## config.mk

```make
export PLATFORM = asap7
export DESIGN_NAME = cp0_reg
export DESIGN_NICKNAME = d
export VERILOG_FILES = /design/src/rtl/cp0_pkg.sv /design/src/rtl/cp0_exc_prio.sv /design/src/rtl/cp0_reg.sv
export SDC_FILE = /design/constraint.sdc
export NUM_CORES = 1
export LEC_CHECK = 0
export BUFFER_PORTS_ARGS = -buffer_cell BUFx2_ASAP7_75t_R
export CAP_MARGIN = 20
export CELL_PAD_IN_SITES_DETAIL_PLACEMENT = 1
export CELL_PAD_IN_SITES_GLOBAL_PLACEMENT = 1
export CORE_ASPECT_RATIO = 2
export CORE_MARGIN = 3
export CORE_UTILIZATION = 38
export CORNER = WC
export DETAILED_ROUTE_END_ITERATION = 6
export PLACE_DENSITY_LB_ADDON = 0.1
export SLEW_MARGIN = 10
export SYNTH_ARGS = -nofsm -noshare
export SYNTH_HDL_FRONTEND = slang
export SYNTH_SLANG_ARGS = --single-unit
```

## constraint.sdc

```tcl
# times in ps, capacitances in fF
create_clock -name clk -period 1188 [get_ports clk]
set_input_delay 59.4 -clock clk [delete_from_list [all_inputs] [get_ports clk]]
set_output_delay 59.4 -clock clk [all_outputs]
set_load 3 [all_outputs]
```

## src/rtl/cp0_pkg.sv

```systemverilog
// Shared CP0 constants: register addresses, exception codes, exc_in bit indices,
// exception vector, and the decoded-exception record handed from cp0_exc_prio.
package cp0_pkg;

    localparam logic [4:0] CP0_BADVADDR = 5'd8;
    localparam logic [4:0] CP0_COUNT    = 5'd9;
    localparam logic [4:0] CP0_COMPARE  = 5'd11;
    localparam logic [4:0] CP0_STATUS   = 5'd12;
    localparam logic [4:0] CP0_CAUSE    = 5'd13;
    localparam logic [4:0] CP0_EPC      = 5'd14;

    localparam logic [4:0] EXC_INT  = 5'h00;
    localparam logic [4:0] EXC_ADEL = 5'h04;
    localparam logic [4:0] EXC_ADES = 5'h05;
    localparam logic [4:0] EXC_SYS  = 5'h08;
    localparam logic [4:0] EXC_BP   = 5'h09;
    localparam logic [4:0] EXC_RI   = 5'h0A;
    localparam logic [4:0] EXC_OV   = 5'h0C;

    localparam int EXB_SYS   = 0;
    localparam int EXB_BRK   = 1;
    localparam int EXB_ERET  = 2;
    localparam int EXB_OV    = 3;
    localparam int EXB_ADE_D = 4;
    localparam int EXB_ADE_F = 5;
    localparam int EXB_RI    = 6;

    localparam logic [31:0] EXC_VECTOR = 32'hBFC0_0380;

    typedef enum logic [1:0] {
        BADV_NONE = 2'd0,
        BADV_PC   = 2'd1,
        BADV_DATA = 2'd2
    } badv_sel_e;

    typedef struct packed {
        logic      take;
        logic      eret;
        logic [4:0] exccode;
        badv_sel_e badv_sel;
    } exc_dec_t;

    // Status image: BEV is hard-wired to 1, only IM/EXL/IE are stored.
    function automatic logic [31:0] status_read(input logic [7:0] im, input logic exl, input logic ie);
        return {9'b0, 1'b1, 6'b0, im, 6'b0, exl, ie};
    endfunction

endpackage

```

## src/rtl/cp0_exc_prio.sv

```systemverilog
// Combinational exception prioritiser: picks the winning exception (or eret)
// for the instruction in EX and says where BadVAddr should be loaded from.
module cp0_exc_prio
    import cp0_pkg::*;
(
    input  logic [6:0] i_exc,
    input  logic       i_int_pending,
    input  logic       i_store,
    output exc_dec_t   o_dec
);

    // Fixed-priority decode, interrupt highest, eret only when nothing else fires.
    always_comb begin
        o_dec = '{take: 1'b0, eret: 1'b0, exccode: EXC_INT, badv_sel: BADV_NONE};
        if (i_int_pending) begin
            o_dec.take    = 1'b1;
            o_dec.exccode = EXC_INT;
        end else if (i_exc[EXB_ADE_F]) begin
            o_dec.take     = 1'b1;
            o_dec.exccode  = EXC_ADEL;
            o_dec.badv_sel = BADV_PC;
        end else if (i_exc[EXB_RI]) begin
            o_dec.take    = 1'b1;
            o_dec.exccode = EXC_RI;
        end else if (i_exc[EXB_OV]) begin
            o_dec.take    = 1'b1;
            o_dec.exccode = EXC_OV;
        end else if (i_exc[EXB_SYS]) begin
            o_dec.take    = 1'b1;
            o_dec.exccode = EXC_SYS;
        end else if (i_exc[EXB_BRK]) begin
            o_dec.take    = 1'b1;
            o_dec.exccode = EXC_BP;
        end else if (i_exc[EXB_ADE_D]) begin
            o_dec.take     = 1'b1;
            o_dec.exccode  = i_store ? EXC_ADES : EXC_ADEL;
            o_dec.badv_sel = BADV_DATA;
        end else if (i_exc[EXB_ERET]) begin
            o_dec.eret = 1'b1;
        end else begin
            o_dec.take = 1'b0;
        end
    end

endmodule

```

## src/rtl/cp0_reg.sv

```systemverilog
// CP0 register file: Status/Cause/EPC/BadVAddr/Count/Compare, timer interrupt,
// exception entry and eret redirect.
module cp0_reg
    import cp0_pkg::*;
(
    input  logic        clk,
    input  logic        resetn,
    input  logic [31:0] exc_in,
    input  logic [31:0] pc_in,
    input  logic        in_delayslot,
    input  logic [31:0] bad_addr_in,
    input  logic        store_in,
    input  logic [5:0]  ext_int,
    input  logic        we,
    input  logic [4:0]  waddr,
    input  logic [31:0] wdata,
    input  logic [4:0]  raddr,
    output logic [31:0] rdata,
    output logic        flush,
    output logic [31:0] exc_pc,
    output logic [31:0] epc_out,
    output logic        timer_int
);

    logic [7:0]  r_im;
    logic        r_exl;
    logic        r_ie;
    logic        r_bd;
    logic [5:0]  r_ip_hw;
    logic [1:0]  r_ip_sw;
    logic [4:0]  r_exccode;
    logic [31:0] r_epc;
    logic [31:0] r_badvaddr;
    logic [31:0] r_count;
    logic [31:0] r_compare;
    logic        r_timer_int;
    logic        r_tick;

    logic        w_int_pending;
    exc_dec_t    w_dec;
    logic        w_take;
    logic        w_eret;
    logic        w_wr;
    logic        w_unused;

    assign w_unused      = ^exc_in[31:7];
    assign w_int_pending = r_ie & ~r_exl & (|({r_ip_hw, r_ip_sw} & r_im));

    cp0_exc_prio u_prio (
        .i_exc         (exc_in[6:0]),
        .i_int_pending (w_int_pending),
        .i_store       (store_in),
        .o_dec         (w_dec)
    );

    // Reset masks the redirect; an exception or eret drops a same-cycle mtc0.
    assign w_take = resetn & w_dec.take;
    assign w_eret = resetn & w_dec.eret;
    assign w_wr   = resetn & we & ~w_take & ~w_eret;

    assign flush     = w_take | w_eret;
    assign epc_out   = r_epc;
    assign timer_int = r_timer_int;

    // Redirect target selection.
    always_comb begin
        if (w_take) begin
            exc_pc = EXC_VECTOR;
        end else if (w_eret) begin
            exc_pc = r_epc;
        end else begin
            exc_pc = 32'h0;
        end
    end

    // mfc0 read mux, straight from register state.
    always_comb begin
        case (raddr)
            CP0_BADVADDR: rdata = r_badvaddr;
            CP0_COUNT:    rdata = r_count;
            CP0_COMPARE:  rdata = r_compare;
            CP0_STATUS:   rdata = status_read(r_im, r_exl, r_ie);
            CP0_CAUSE:    rdata = {r_bd, 15'b0, r_ip_hw, r_ip_sw, 1'b0, r_exccode, 2'b0};
            CP0_EPC:      rdata = r_epc;
            default:      rdata = 32'h0;
        endcase
    end

    // Status, Cause, EPC and BadVAddr: exception entry, eret, then mtc0.
    always_ff @(posedge clk) begin
        if (!resetn) begin
            r_im       <= 8'h00;
            r_exl      <= 1'b0;
            r_ie       <= 1'b0;
            r_bd       <= 1'b0;
            r_ip_hw    <= 6'h00;
            r_ip_sw    <= 2'b00;
            r_exccode  <= 5'h00;
            r_epc      <= 32'h0;
            r_badvaddr <= 32'h0;
        end else begin
            r_ip_hw <= {r_timer_int | ext_int[5], ext_int[4:0]};
            if (w_take) begin
                r_exl     <= 1'b1;
                r_exccode <= w_dec.exccode;
                if (!r_exl) begin
                    r_epc <= in_delayslot ? (pc_in - 32'd4) : pc_in;
                    r_bd  <= in_delayslot;
                end
                case (w_dec.badv_sel)
                    BADV_PC:   r_badvaddr <= pc_in;
                    BADV_DATA: r_badvaddr <= bad_addr_in;
                    default:   r_badvaddr <= r_badvaddr;
                endcase
            end else if (w_eret) begin
                r_exl <= 1'b0;
            end else if (w_wr) begin
                case (waddr)
                    CP0_STATUS: begin
                        r_im  <= wdata[15:8];
                        r_exl <= wdata[1];
                        r_ie  <= wdata[0];
                    end
                    CP0_CAUSE: r_ip_sw <= wdata[9:8];
                    CP0_EPC:   r_epc   <= wdata;
                    default:   r_epc   <= r_epc;
                endcase
            end
        end
    end

    // Count advances on every other clock; Compare match latches timer_int.
    always_ff @(posedge clk) begin
        if (!resetn) begin
            r_count     <= 32'h0;
            r_tick      <= 1'b0;
            r_compare   <= 32'h0;
            r_timer_int <= 1'b0;
        end else begin
            if (w_wr && (waddr == CP0_COUNT)) begin
                r_count <= wdata;
                r_tick  <= 1'b0;
            end else begin
                r_tick <= ~r_tick;
                if (r_tick) begin
                    r_count <= r_count + 32'd1;
                end
            end
            if (w_wr && (waddr == CP0_COMPARE)) begin
                r_compare   <= wdata;
                r_timer_int <= 1'b0;
            end else if (r_count == r_compare) begin
                r_timer_int <= 1'b1;
            end
        end
    end

endmodule

```

== Word-level counts from Yosys, hierarchy flattened ==
Index checks and enable logic that the tools add are counted.

* $add $sub $neg: 2
* Eq/ne operators: 16
* Multiplexer cells: 44
* Bitwise logic cells: 15
* Reduce and logical (&&, ||, !) cells: 17

{| class="wikitable"
|+ Operators with widths
! operator !! number
|-
| $mux W32 || 10
|-
| $pmux W32 S6 || 1
|-
| $pmux W32 S2 || 1
|-
| $eq A5 B4 Y1 const B || 11
|-
| $add A32 B1 Y32 const B || 1
|-
| $eq A32 B32 Y1 || 1
|-
| $sub A32 B3 Y32 const B || 1
|-
| $mux W5 || 5
|-
| $mux W1 || 20
|-
| $mux W7 || 2
|-
| $reduce_and A4 Y1 || 3
|-
| $mux W2 || 5
|-
| $and A8 B8 Y8 || 1
|-
| $reduce_bool A2 Y1 || 4
|-
| $reduce_or A8 Y1 || 1
|-
| $and A1 B1 Y1 || 7
|-
| $reduce_and A2 Y1 || 3
|-
| $reduce_bool A3 Y1 || 2
|-
| $not A1 Y1 || 5
|-
| $ne A2 B2 Y1 const B || 2
|-
| $reduce_or A2 Y1 || 2
|-
| $eq A2 B1 Y1 const B || 1
|-
| $eq A2 B2 Y1 const B || 1
|-
| $logic_and A1 B1 Y1 || 2
|-
| $or A1 B1 Y1 || 2
|}

* Register bits: 154
* Input bits: 149
* Output and inout port bits: 98
* Word-level logic and storage cells: 107

== Logic depth before layout (Yosys ltp) ==
Gate-level depths: netlist of the first run.

* Depth after elaboration: 14
* Gate-level depth with buffers: 10
* Gate-level depth less buffers: 6

== Modules after synthesis ==
From an unflattened synthesis of the first run, not the netlist that was laid out.

* Cell total of the unflattened synthesis: 1242
* Area, all modules: 148.541 um^2

{| class="wikitable"
|+ Modules (own cells, without submodules)
! module !! times used !! cells an instance !! area each (um^2) !! sequential area each (um^2)
|-
| cp0_reg || 1 || 1218 || 146.514 || 44.906
|-
| cp0_exc_prio || 1 || 24 || 2.027 || 0.000
|}

== Worst setup path before layout of the first run ==
No wires, ideal clock.

* Path kind: flip-flop to flip-flop
* From: reg r_count[13]
* To: reg r_count[31]
* Setup time: 26.8 ps
* Arrival: 521.1 ps
* Required time: 1161.2 ps
* Setup slack: 640.0 ps
* Stages on the path, launching flop included: 8
* Path buffers: 1
* Period minus slack after synthesis: 548.0 ps
* Cell sequence: DFFHQNx1 > OR4x2 > OR4x2 > OR4x1 > OR3x1 > XOR2x2 > OA211x2 > BUFx6f

* Cells in the longest elaborated chain, start to end: 3

{| class="wikitable"
|+ RTL lines
! what !! line !! source
|-
| from (decl) || cp0_reg.sv:34 || <nowiki>logic [31:0] r_count;</nowiki>
|-
| from (signal assigned) || cp0_reg.sv:141 || <nowiki>r_count <= wdata;</nowiki>
|-
| from (signal assigned) || cp0_reg.sv:146 || <nowiki>r_count <= r_count + 32'd1;</nowiki>
|-
| $add A32 B1 Y32 || cp0_reg.sv:146 ||
|-
| $mux W32 || cp0_reg.sv:145 || <nowiki>if (r_tick) begin</nowiki>
|-
| $mux W32 || cp0_reg.sv:140 || <nowiki>if (w_wr && (waddr == CP0_COUNT)) begin</nowiki>
|}

No other way between the ends. The select of a mux whose other input is x is not followed.
A chain may end at the register's enable or synchronous reset.

== Final worst setup path of the first run ==
* From: reg r_im[7]
* To: out exc_pc[19]

* Cells in the longest elaborated chain, start to end: 7
* Elaborated cells on any way between the ends: 9
* Those cells by class: mux: 4; bitwise: 4; reduce/logical: 1

{| class="wikitable"
|+ RTL lines
! what !! line !! source
|-
| from (decl) || cp0_reg.sv:25 || <nowiki>logic [7:0] r_im;</nowiki>
|-
| from (signal assigned) || cp0_reg.sv:120 || <nowiki>r_im <= wdata[15:8];</nowiki>
|-
| $and A8 B8 Y8 (*) || cp0_reg.sv:47 || <nowiki>assign w_int_pending = r_ie & ~r_exl & (|({r_ip_hw, r_ip_sw} & r_im));</nowiki>
|-
| $reduce_or A8 Y1 (*) || cp0_reg.sv:47 ||
|-
| $and A1 B1 Y1 (*) || cp0_reg.sv:47 ||
|-
| $mux W1 || cp0_exc_prio.sv:15 || <nowiki>if (i_int_pending) begin</nowiki>
|-
| $and A1 B1 Y1 || cp0_reg.sv:58 || <nowiki>assign w_eret = resetn & w_dec.eret;</nowiki>
|-
| $mux W32 || cp0_reg.sv:69 || <nowiki>end else if (w_eret) begin</nowiki>
|-
| $mux W32 (*) || cp0_reg.sv:67 || <nowiki>if (w_take) begin</nowiki>
|-
| to (decl) || cp0_reg.sv:20 || <nowiki>output logic [31:0] exc_pc,</nowiki>
|}

Every way passes the cells marked *; elsewhere a longest branch is shown, timed or not.

==> metrics, run 1 <==
worst slew margin relative to its limit 20.3%; Final TNS setup 0 ps; vias in the first global route 11.1k; die area 683 µm²; Seq/Total Area, Yosys 29.8%; CTS tree done; Port-buffer cells 221; worst slew pin tran 255 ps; final setup vio count 0; RSZ-0062 raised after global routing false; Starting Density 38.5%; asr flop ratio synth 0%; Internal Power 269 µW; Max Freq 1370 MHz; crit-path max FO 20; drt first pass iters 4; critical path required time 1129 ps; share of cells above drive strength 1 45.0%; num ports 247; drt via density 7.61; Core Rows 103; WS Path Type reg2out; Mapped Cells 1247; via count 11.9k; final worst slack 460 ps; largest net degree at the start of global routing 104; crit start category flip-flop; first-pass GRT wire length 7.15 mm; gr usage total 8.54%; drt total wl 5.00 mm; worst-skew pair later-pin latency 115 ps; # diodes 0; Static Leak 2.29 µW; flops & latches, synth 153; Synth Flop Type DFFHQNx1; routability cong. 0.564; DRC Markers 0; hold crit path type in2reg; clock share of power 49.5%; final period utilization 61.3%; post-CTS setup buffer count 0; Logic pwr share 13.4%; Root Driver BUFx8; min Tclk post-route 728 ps; HPWL Detailed 3.93 mm; PwrDens 2080 mW/mm²; skew final 9.59 ps; maxcap violations 0; Max Buffers Root-to-Sink 2; Syn Area/Cell 0.120 µm²; clk slew on worst S/H paths 20 ps; run status finished, final reports clean; Layout area overhead 13.9%; post-route ant nets 0; fin util 43.9%; mean routed wirelength per cell 3.19 µm; CTS Sinks 153; maximum VDD drop 1.28 mV; max-slew violation count 0; syn nets 1396; final cell count without fillers 1567; Switching Power 83.9 µW; global route overflow 0; Worst Setup Slack post-DPL 492 ps; switch share 23.6%; CORE AREA 389 µm²; synth warn 1; Worst Path Arrival 669 ps; mapped cell area 150 µm²; CP Capture Type primary output; flop-to-flop setup slack 490 ps; placed cell count 1507; Sequential Power Share 37.1%; die span in y 34.1 µm; number of CTS-inserted buffers 17; Yosys cell types 35; overall die width 20.0 µm; Layout Nets 1497; Starting DRT DRC Count 217; Final Hold Vio Count 0; H-tree Lvls 4
## per-stage QoR
stage	area (µm²)	power, µW	hold WS, ps
after floorplan	150	168	69.0
after global placement	160	182	95.4
after detailed placement	160	182	95.4
after CTS	170	357	0.164
after global routing	171	364	0.178
final	171	355	4.26
## timing repair
item / CTS / global route
hold endpoints to repair: 26 / 1
hold buffers: 25 / 1
gates resized for setup: 0 / 0
## synthesized netlist by cell type, types with 15 or more instances
library cell / instances / share of area (%)
BUFx2: 178 / 8.7
DFFHQNx1: 153 / 30
NAND2x1: 113 / 6.6
OA211x2: 104 / 8.1
INVx1: 95 / 2.8
AND2x2: 71 / 4.1
AO21x1: 68 / 4.0
OR3x1: 63 / 3.7
AND3x1: 50 / 2.9
OAI22x1: 44 / 4.3
XOR2x2: 38 / 4.1
OR4x1: 35 / 2.4
OA21x2: 33 / 2.2
NOR2x1: 28 / 1.6
OAI21x1: 28 / 2.2
XNOR2x2: 24 / 2.6
OR5x1: 18 / 1.4
AO221x1: 17 / 1.7
AND4x1: 15 / 1.0
OR2x2: 15 / 0.88
## final timing paths
kind | from | endpoint | cells after the start
hold reg to reg | timer_int | timer_int | 2
setup reg to reg | r_im[7] | r_compare[28] | 6
hold / removal | wdata[19] | r_compare[19] | 2
setup / recovery | r_im[7] | exc_pc[19] | 6
## cells by family after synthesis
| group | count (synthesis) | share of synthesized area, % |
|---|---|---|
| xor gates and xnor gates | 62 | 6.63 |
| and+or+nand+nor | 424 | 25.9 |
| AOI/OAI and AO/OA | 328 | 25.8 |
| DFF | 153 | 29.8 |
| buffers and inverters | 280 | 11.9 |
## worst max-delay path: stages, from the launching register on
cell and delay [ps]:
DFFHQNx1 98, OAI22x1 35, OR4x1 74, AO21x1 94, OR2x2 139, NOR2x1 48, BUFx2 49
## cell usage in the layout, fill, tap and decap left out, types with 7 or more instances in the layout
master	instances
OR3x1	63
INVx1	95
OA22x2	8
BUFx16f	16
OR5x1	18
AO221x1	17
AND2x2	71
BUFx2	260
AND4x1	15
XNOR2x2	24
NAND2x1	113
XOR2x2	38
AO21x1	67
OA211x2	104
OAI22x1	44
OR2x2	15
AOI21x1	11
DFFHQNx1	153
AND3x1	50
OA222x2	8
NOR2x1	28
OA21x2	33
OR4x1	35
OR4x2	7
OAI21x1	28
## state kept, by name, summed over array words and instances (netlist names)
| signal | flops |
|---|---|
| r_count | 32 |
| r_exccode | 4 |
| r_compare | 32 |
| r_exl | 1 |
| r_badvaddr | 32 |
| r_bd | 1 |
| r_tick | 1 |
| epc_out | 32 |
| r_im | 8 |
| r_ie | 1 |
| r_ip_hw | 6 |
| r_ip_sw | 2 |
| timer_int | 1 |
## layout make-up
class	instances	area (µm²)
flip-flops and latches	153	44.6
fillers	2584	218
clock inverters	3	0.248
inverters	95	4.16
clock buffers	29	8.47
multi-input cells	814	87.5
well taps	206	6.01
repair buffers	267	19.8
## routing by layer
layer / global-route usage (%) / vias to the layer above / wire length (µm)
M1: - / 4530 / -
M2: 17.7 / 6675 / 1870
M3: 15.9 / 616 / 2230
M4: 5.58 / 104 / 675
M5: 2.72 / 0 / 217
M6: 0 / 0 / 0
M7: 0 / - / 0
## power groups by stage
stage	clock, µW	combinational [µW]	sequential, µW
2_1_floorplan	0	33.2	134
3_3_place_gp	0	46.6	135
3_5_place_dp	0	46.7	135
4_1_cts	177	48.1	132
5_1_grt	181	50.3	132
6_report	176	47.7	132
Note: power is estimated with default switching activity, not from simulation.
==> run 2: changes to the inputs <==
- clock period: 1188 -> 670 ps (I/O delays scaled with it)
==> metrics, run 2 (synthesized netlist as in run 1, its figures left out) <==
via count 12.4k (was 11.9k); final cell count without fillers 1665 (was 1567); Port-buffer cells 221 (unchanged); CTS Sinks 153 (unchanged); num ports 247 (unchanged); CP Capture Type primary output (unchanged); final period utilization 94.8%; drt total wl 5.11 mm (was 5.00 mm); M3 Routed Length 2.31 mm (was 2.23 mm); Worst R2R End r_count[28] (was r_compare[28]); post-route ant nets 0 (unchanged); # diodes 0 (unchanged); Critical Path Sink exc_pc[30] (was exc_pc[19]); PwrDens 3460 mW/mm² (was 2080 mW/mm²); hold crit path type in2reg (unchanged); critical path required time 637 ps (was 1129 ps); Final Hold Vio Count 0 (unchanged); Worst setup startpoint r_im[6] (was r_im[7]); global route overflow 0 (unchanged); worst-skew pair later-pin latency 116 ps (was 115 ps); FF-to-FF Start r_im[6] (was r_im[7]); max-slew violation count 0 (unchanged); Max Freq 1570 MHz; drt first pass iters 4 (unchanged); worst slew margin relative to its limit 13.7% (was 20.3%); die span in y 34.1 µm (unchanged); share of cells above drive strength 1 48.7% (was 45.0%); Starting DRT DRC Count 220 (was 217); H-tree Lvls 4 (unchanged); Worst Setup Slack post-DPL 78.9 ps (was 492 ps); skew final 9.43 ps (was 9.59 ps); flop-to-flop setup slack 78 ps (was 490 ps); gr usage total 8.71% (was 8.54%); routability cong. 0.587 (was 0.564); Worst Hold Slack 6.43 ps (was 4.26 ps); crit start category flip-flop (unchanged); worst slew pin tran 276 ps (was 255 ps); Max Buffers Root-to-Sink 2 (unchanged); first-pass GRT wire length 7.32 mm (was 7.15 mm); R2R depth 7 (was 6); number of CTS-inserted buffers 17 (unchanged); final worst slack 34.8 ps (was 460 ps); crit-path max FO 20 (unchanged); commonest non-fill, non-tap cell in the layout BUFx2 (unchanged); placed cell count 1522 (was 1507); M4 WL 637 µm (was 675 µm); Static Leak 2.39 µW (was 2.29 µW); drt via density 7.47 (was 7.61); Final TNS setup 0 ps (unchanged); min Tclk post-route 635 ps; Worst Path Arrival 602 ps (was 669 ps); CORE AREA 389 µm² (unchanged); CTS tree done (unchanged); largest net degree at the start of global routing 96 (was 104); RSZ-0062 raised after global routing false (unchanged); Core Rows 103 (unchanged); commonest non-fill, non-tap cells in the layout 357 x BUFx2, 153 x DFFHQNx1, 113 x NAND2x1 (was 260 x BUFx2, 153 x DFFHQNx1, 113 x NAND2x1); Tot Pwr 613 µW (was 355 µW); Starting Density 38.5% (unchanged); Layout Nets 1596 (was 1497); Root Driver BUFx8 (unchanged); routed length on M2 1.94 mm (was 1.87 mm); DRC Markers 0 (unchanged); die area 683 µm² (unchanged); WS Path Type reg2out (unchanged); HPWL Detailed 4.03 mm (was 3.93 mm); maximum VDD drop 1.96 mV (was 1.28 mV); Layout area overhead 18.4% (was 13.9%); run status finished, final reports clean (unchanged); fillers 2653 (was 2584); vias in the first global route 11.6k (was 11.1k); final setup vio count 0 (unchanged); overall die width 20.0 µm (unchanged); mean routed wirelength per cell 3.07 µm (was 3.19 µm); maxcap violations 0 (unchanged); clk slew on worst S/H paths 19 ps (was 20 ps)
-- run 2: repair_timing --
item / in CTS / in global routing
setup buffers: 0 / 0
cloned: 0 / 0
endpoints found under the setup margin: 20 / 15
endpoints found under the hold margin: 141 / 1
hold buffers: 111 / 1
gates resized for setup: 2 / 1
-- run 2: layout make-up --
type                            instances  area (µm²)  share of cell area (%)
Clock buffer                           30        7.92                    4.46
Multi-Input combinational cell        814        87.6                    49.3
Inverter                               95        4.16                    2.34
Sequential cell                       153        44.6                    25.1
Timing Repair Buffer                  366        27.1                    15.3
Clock inverter                          1      0.0729                  0.0411
Tap cell                              206        6.01                    3.38
-- run 2: worst min-delay path by stage --
stage	from	to	slack, ps	cells past startpoint
2_1_floorplan	ext_int[0]	r_ip_hw[0]	43	1
3_3_place_gp	ext_int[4]	r_ip_hw[4]	69	2
3_5_place_dp	ext_int[1]	r_ip_hw[1]	69	2
4_1_cts	wdata[30]	r_compare[30]	0.3	3
5_1_grt	wdata[30]	r_compare[30]	0.7	3
6_report	wdata[30]	r_compare[30]	6	3
-- run 2: where the power goes --
| part | leakage [µW] | internal [µW] | switching [µW] |
|---|---|---|---|
| logic | 1.81 | 44.1 | 45.1 |
| registers | 0.404 | 225 | 8.74 |
| clock network | 0.170 | 195 | 93.2 |
| total | 2.39 | 464 | 147 |
-- run 2: stage by stage --
| stage | utilization, % | cell area, µm² |
|---|---|---|
| global route | 45.6 | 177 |
| global placement | 41.5 | 161 |
| floorplan | - | 150 |
| finish | 45.6 | 177 |
| CTS | 45.6 | 177 |
| detailed placement | 41.5 | 161 |
-- run 2: per-layer routing --
metal / global-route usage [%] / up-vias / part of all wire (%)
M7: 0 / - / 0
M6: 0 / 0 / 0
M5: 2.66 / 0 / 4.4
M4: 5.26 / 117 / 12
M3: 16.7 / 640 / 45
M2: 18.0 / 6953 / 38
M1: - / 4727 / -
-- run 2: critical path: stages (launching register included) --
cell      delay, ps
DFFHQNx1         98
OAI22x1          29
OR4x2            96
AO21x1           57
BUFx2            53
OR2x6            71
NOR2x1           24
BUFx2            42
==> run 3: changes to the inputs <==
- BUFFER_PORTS_ARGS: -buffer_cell BUFx2_ASAP7_75t_R -> -buffer_cell BUFx3_ASAP7_75t_R
==> metrics, run 3 (synthesized netlist as in run 1, its figures left out) <==
crit start category flip-flop (unchanged); Sequential Area 44.6 µm² (unchanged); mean routed wirelength per cell 3.05 µm (was 3.07 µm); RSZ-0062 raised after global routing false (unchanged); run status finished, final reports clean (unchanged); worst-skew pair later-pin latency 119 ps (was 116 ps); maximum VDD drop 2.29 mV (was 1.96 mV); Hold EP r_badvaddr[24] (was r_compare[30]); PwrDens 3420 mW/mm² (was 3460 mW/mm²); CTS tree done (unchanged); Max Freq 1590 MHz (was 1570 MHz); clk slew on worst S/H paths 19 ps (about the same); largest net degree at the start of global routing 129 (was 96); overall die width 20.0 µm (unchanged); crit-path max FO 20 (unchanged); die area 683 µm² (unchanged); max-slew violation count 0 (unchanged); area of the multi-input gates 87.6 µm² (unchanged); final setup vio count 0 (unchanged); R2R depth 7 (unchanged); fin util 46.9% (was 45.6%); flop-to-flop setup slack 96 ps (was 78 ps); Static Leak 2.57 µW (was 2.39 µW); WS Path Type reg2out (unchanged); H-tree Lvls 4 (unchanged); CP Capture Type primary output (unchanged); drt total wl 5.11 mm (about the same); skew final 12.5 ps (was 9.43 ps); commonest non-fill, non-tap cell in the layout BUFx3 (was BUFx2); worst slew pin tran 262 ps (was 276 ps); CP max stage delay 98 ps (about the same); drt first pass iters 6 (was 4); Layout Nets 1609 (was 1596); M4 WL 682 µm (was 637 µm); via count 12.4k (about the same); FF-to-FF Start r_ip_sw[1] (was r_im[6]); first-pass GRT wire length 7.31 mm (was 7.32 mm); Starting DRT DRC Count 252 (was 220); CP Cell Sequence OAI22x1, OR4x2, AO21x1, BUFx2, OR2x6, NOR2x1, BUFx3 (was OAI22x1, OR4x2, AO21x1, BUFx2, OR2x6, NOR2x1, BUFx2); Worst Setup Slack post-DPL 93.4 ps (was 78.9 ps); Worst Hold Slack 4.44 ps (was 6.43 ps); Final Hold Vio Count 0 (unchanged); share of cells above drive strength 1 49.2% (was 48.7%); CORE AREA 389 µm² (unchanged); Starting Density 38.5% (unchanged); Final TNS setup 0 ps (unchanged); worst slew margin relative to its limit 18.1% (was 13.7%); final worst slack 41.8 ps (was 34.8 ps); Hold Path Origin bad_addr_in[24] (was wdata[30]); fillers 2653 (unchanged); number of CTS-inserted buffers 17 (unchanged); HPWL Detailed 3.99 mm (was 4.03 mm); # diodes 0 (unchanged); maxcap violations 0 (unchanged); Worst setup startpoint r_ip_sw[1] (was r_im[6]); vias in the first global route 11.5k (was 11.6k); Port-buffer cells 221 (unchanged); M3 Routed Length 2.34 mm (was 2.31 mm); commonest non-fill, non-tap cells in the layout 225 x BUFx3, 153 x DFFHQNx1, 145 x BUFx2 (was 357 x BUFx2, 153 x DFFHQNx1, 113 x NAND2x1); gr usage total 8.70% (was 8.71%); Root Driver BUFx8 (unchanged); die span in y 34.1 µm (unchanged); Core Rows 103 (unchanged); global route overflow 0 (unchanged); min Tclk post-route 628 ps (was 635 ps); slowest cell on the critical path DFFHQNx1 (unchanged); Worst R2R End r_count[28] (unchanged); drt via density 7.40 (was 7.47); num ports 247 (unchanged); post-route ant nets 0 (unchanged); final period utilization 93.8% (was 94.8%); hold crit path type in2reg (unchanged); critical path required time 637 ps (about the same); DRC Markers 0 (unchanged); routability cong. 0.568 (was 0.587); Worst Path Arrival 595 ps (was 602 ps); Layout area overhead 21.7% (was 18.4%); routed length on M2 1.91 mm (was 1.94 mm); cell count of the worst hold path 3 (unchanged); Max Buffers Root-to-Sink 2 (unchanged); CTS Sinks 153 (unchanged)
-- run 3: area by class of cell --
type | count | share of cell area, %
well taps | 206 | 3.29
flip-flops and latches | 153 | 24.5
clock inverters | 6 | 0.256
clock buffers | 25 | 4.20
multi-input cells | 814 | 48.0
repair buffers | 379 | 17.5
inverters | 95 | 2.28
-- run 3: critical path, delay by kind of cell (launching register included) --
family                 cells  cell delay (ps)
and+or+nand+nor            3              192
DFF                        1               98
buffers and inverters      2               90
AOI/OAI and AO/OA          2               86
-- run 3: routing by layer --
layer | share of wire (%) | GRT usage [%]
M5 | 3.4 | 2.22
M6 | 0 | 0
M2 | 37 | 17.8
M7 | 0 | 0
M3 | 46 | 16.9
M4 | 13 | 5.56
-- run 3: what timing repair did --
item	4_1_cts	5_1_grt
setup buffers	0	0
hold buffers	123	2
setup endpoints to repair	20	20
endpoints found under the hold margin	145	3
resized for setup	1	2
-- run 3: worst max path at each step --
stage | to | slack [ps] | depth (start not counted)
2_1_floorplan | r_count[31] | 122 | 7
3_3_place_gp | r_count[28] | 94 | 7
4_1_cts | exc_pc[20] | 6 | 7
3_5_place_dp | r_count[28] | 93 | 7
5_1_grt | exc_pc[18] | 20 | 7
6_report | exc_pc[20] | 42 | 7
-- run 3: metrics by stage --
step / area [µm²] / instances / total power (µW)
after global placement: 165 / 1521 / 327
after floorplan: 150 / 1247 / 296
after CTS: 182 / 1675 / 627
final: 182 / 1678 / 625
after detailed placement: 165 / 1521 / 328
after global routing: 182 / 1678 / 639
-- run 3: where the power goes --
group | internal (µW) | leakage, µW | switching, µW
clock | 196 | 0.174 | 95.9
combinational | 50.7 | 1.99 | 46.0
sequential | 224 | 0.404 | 8.73
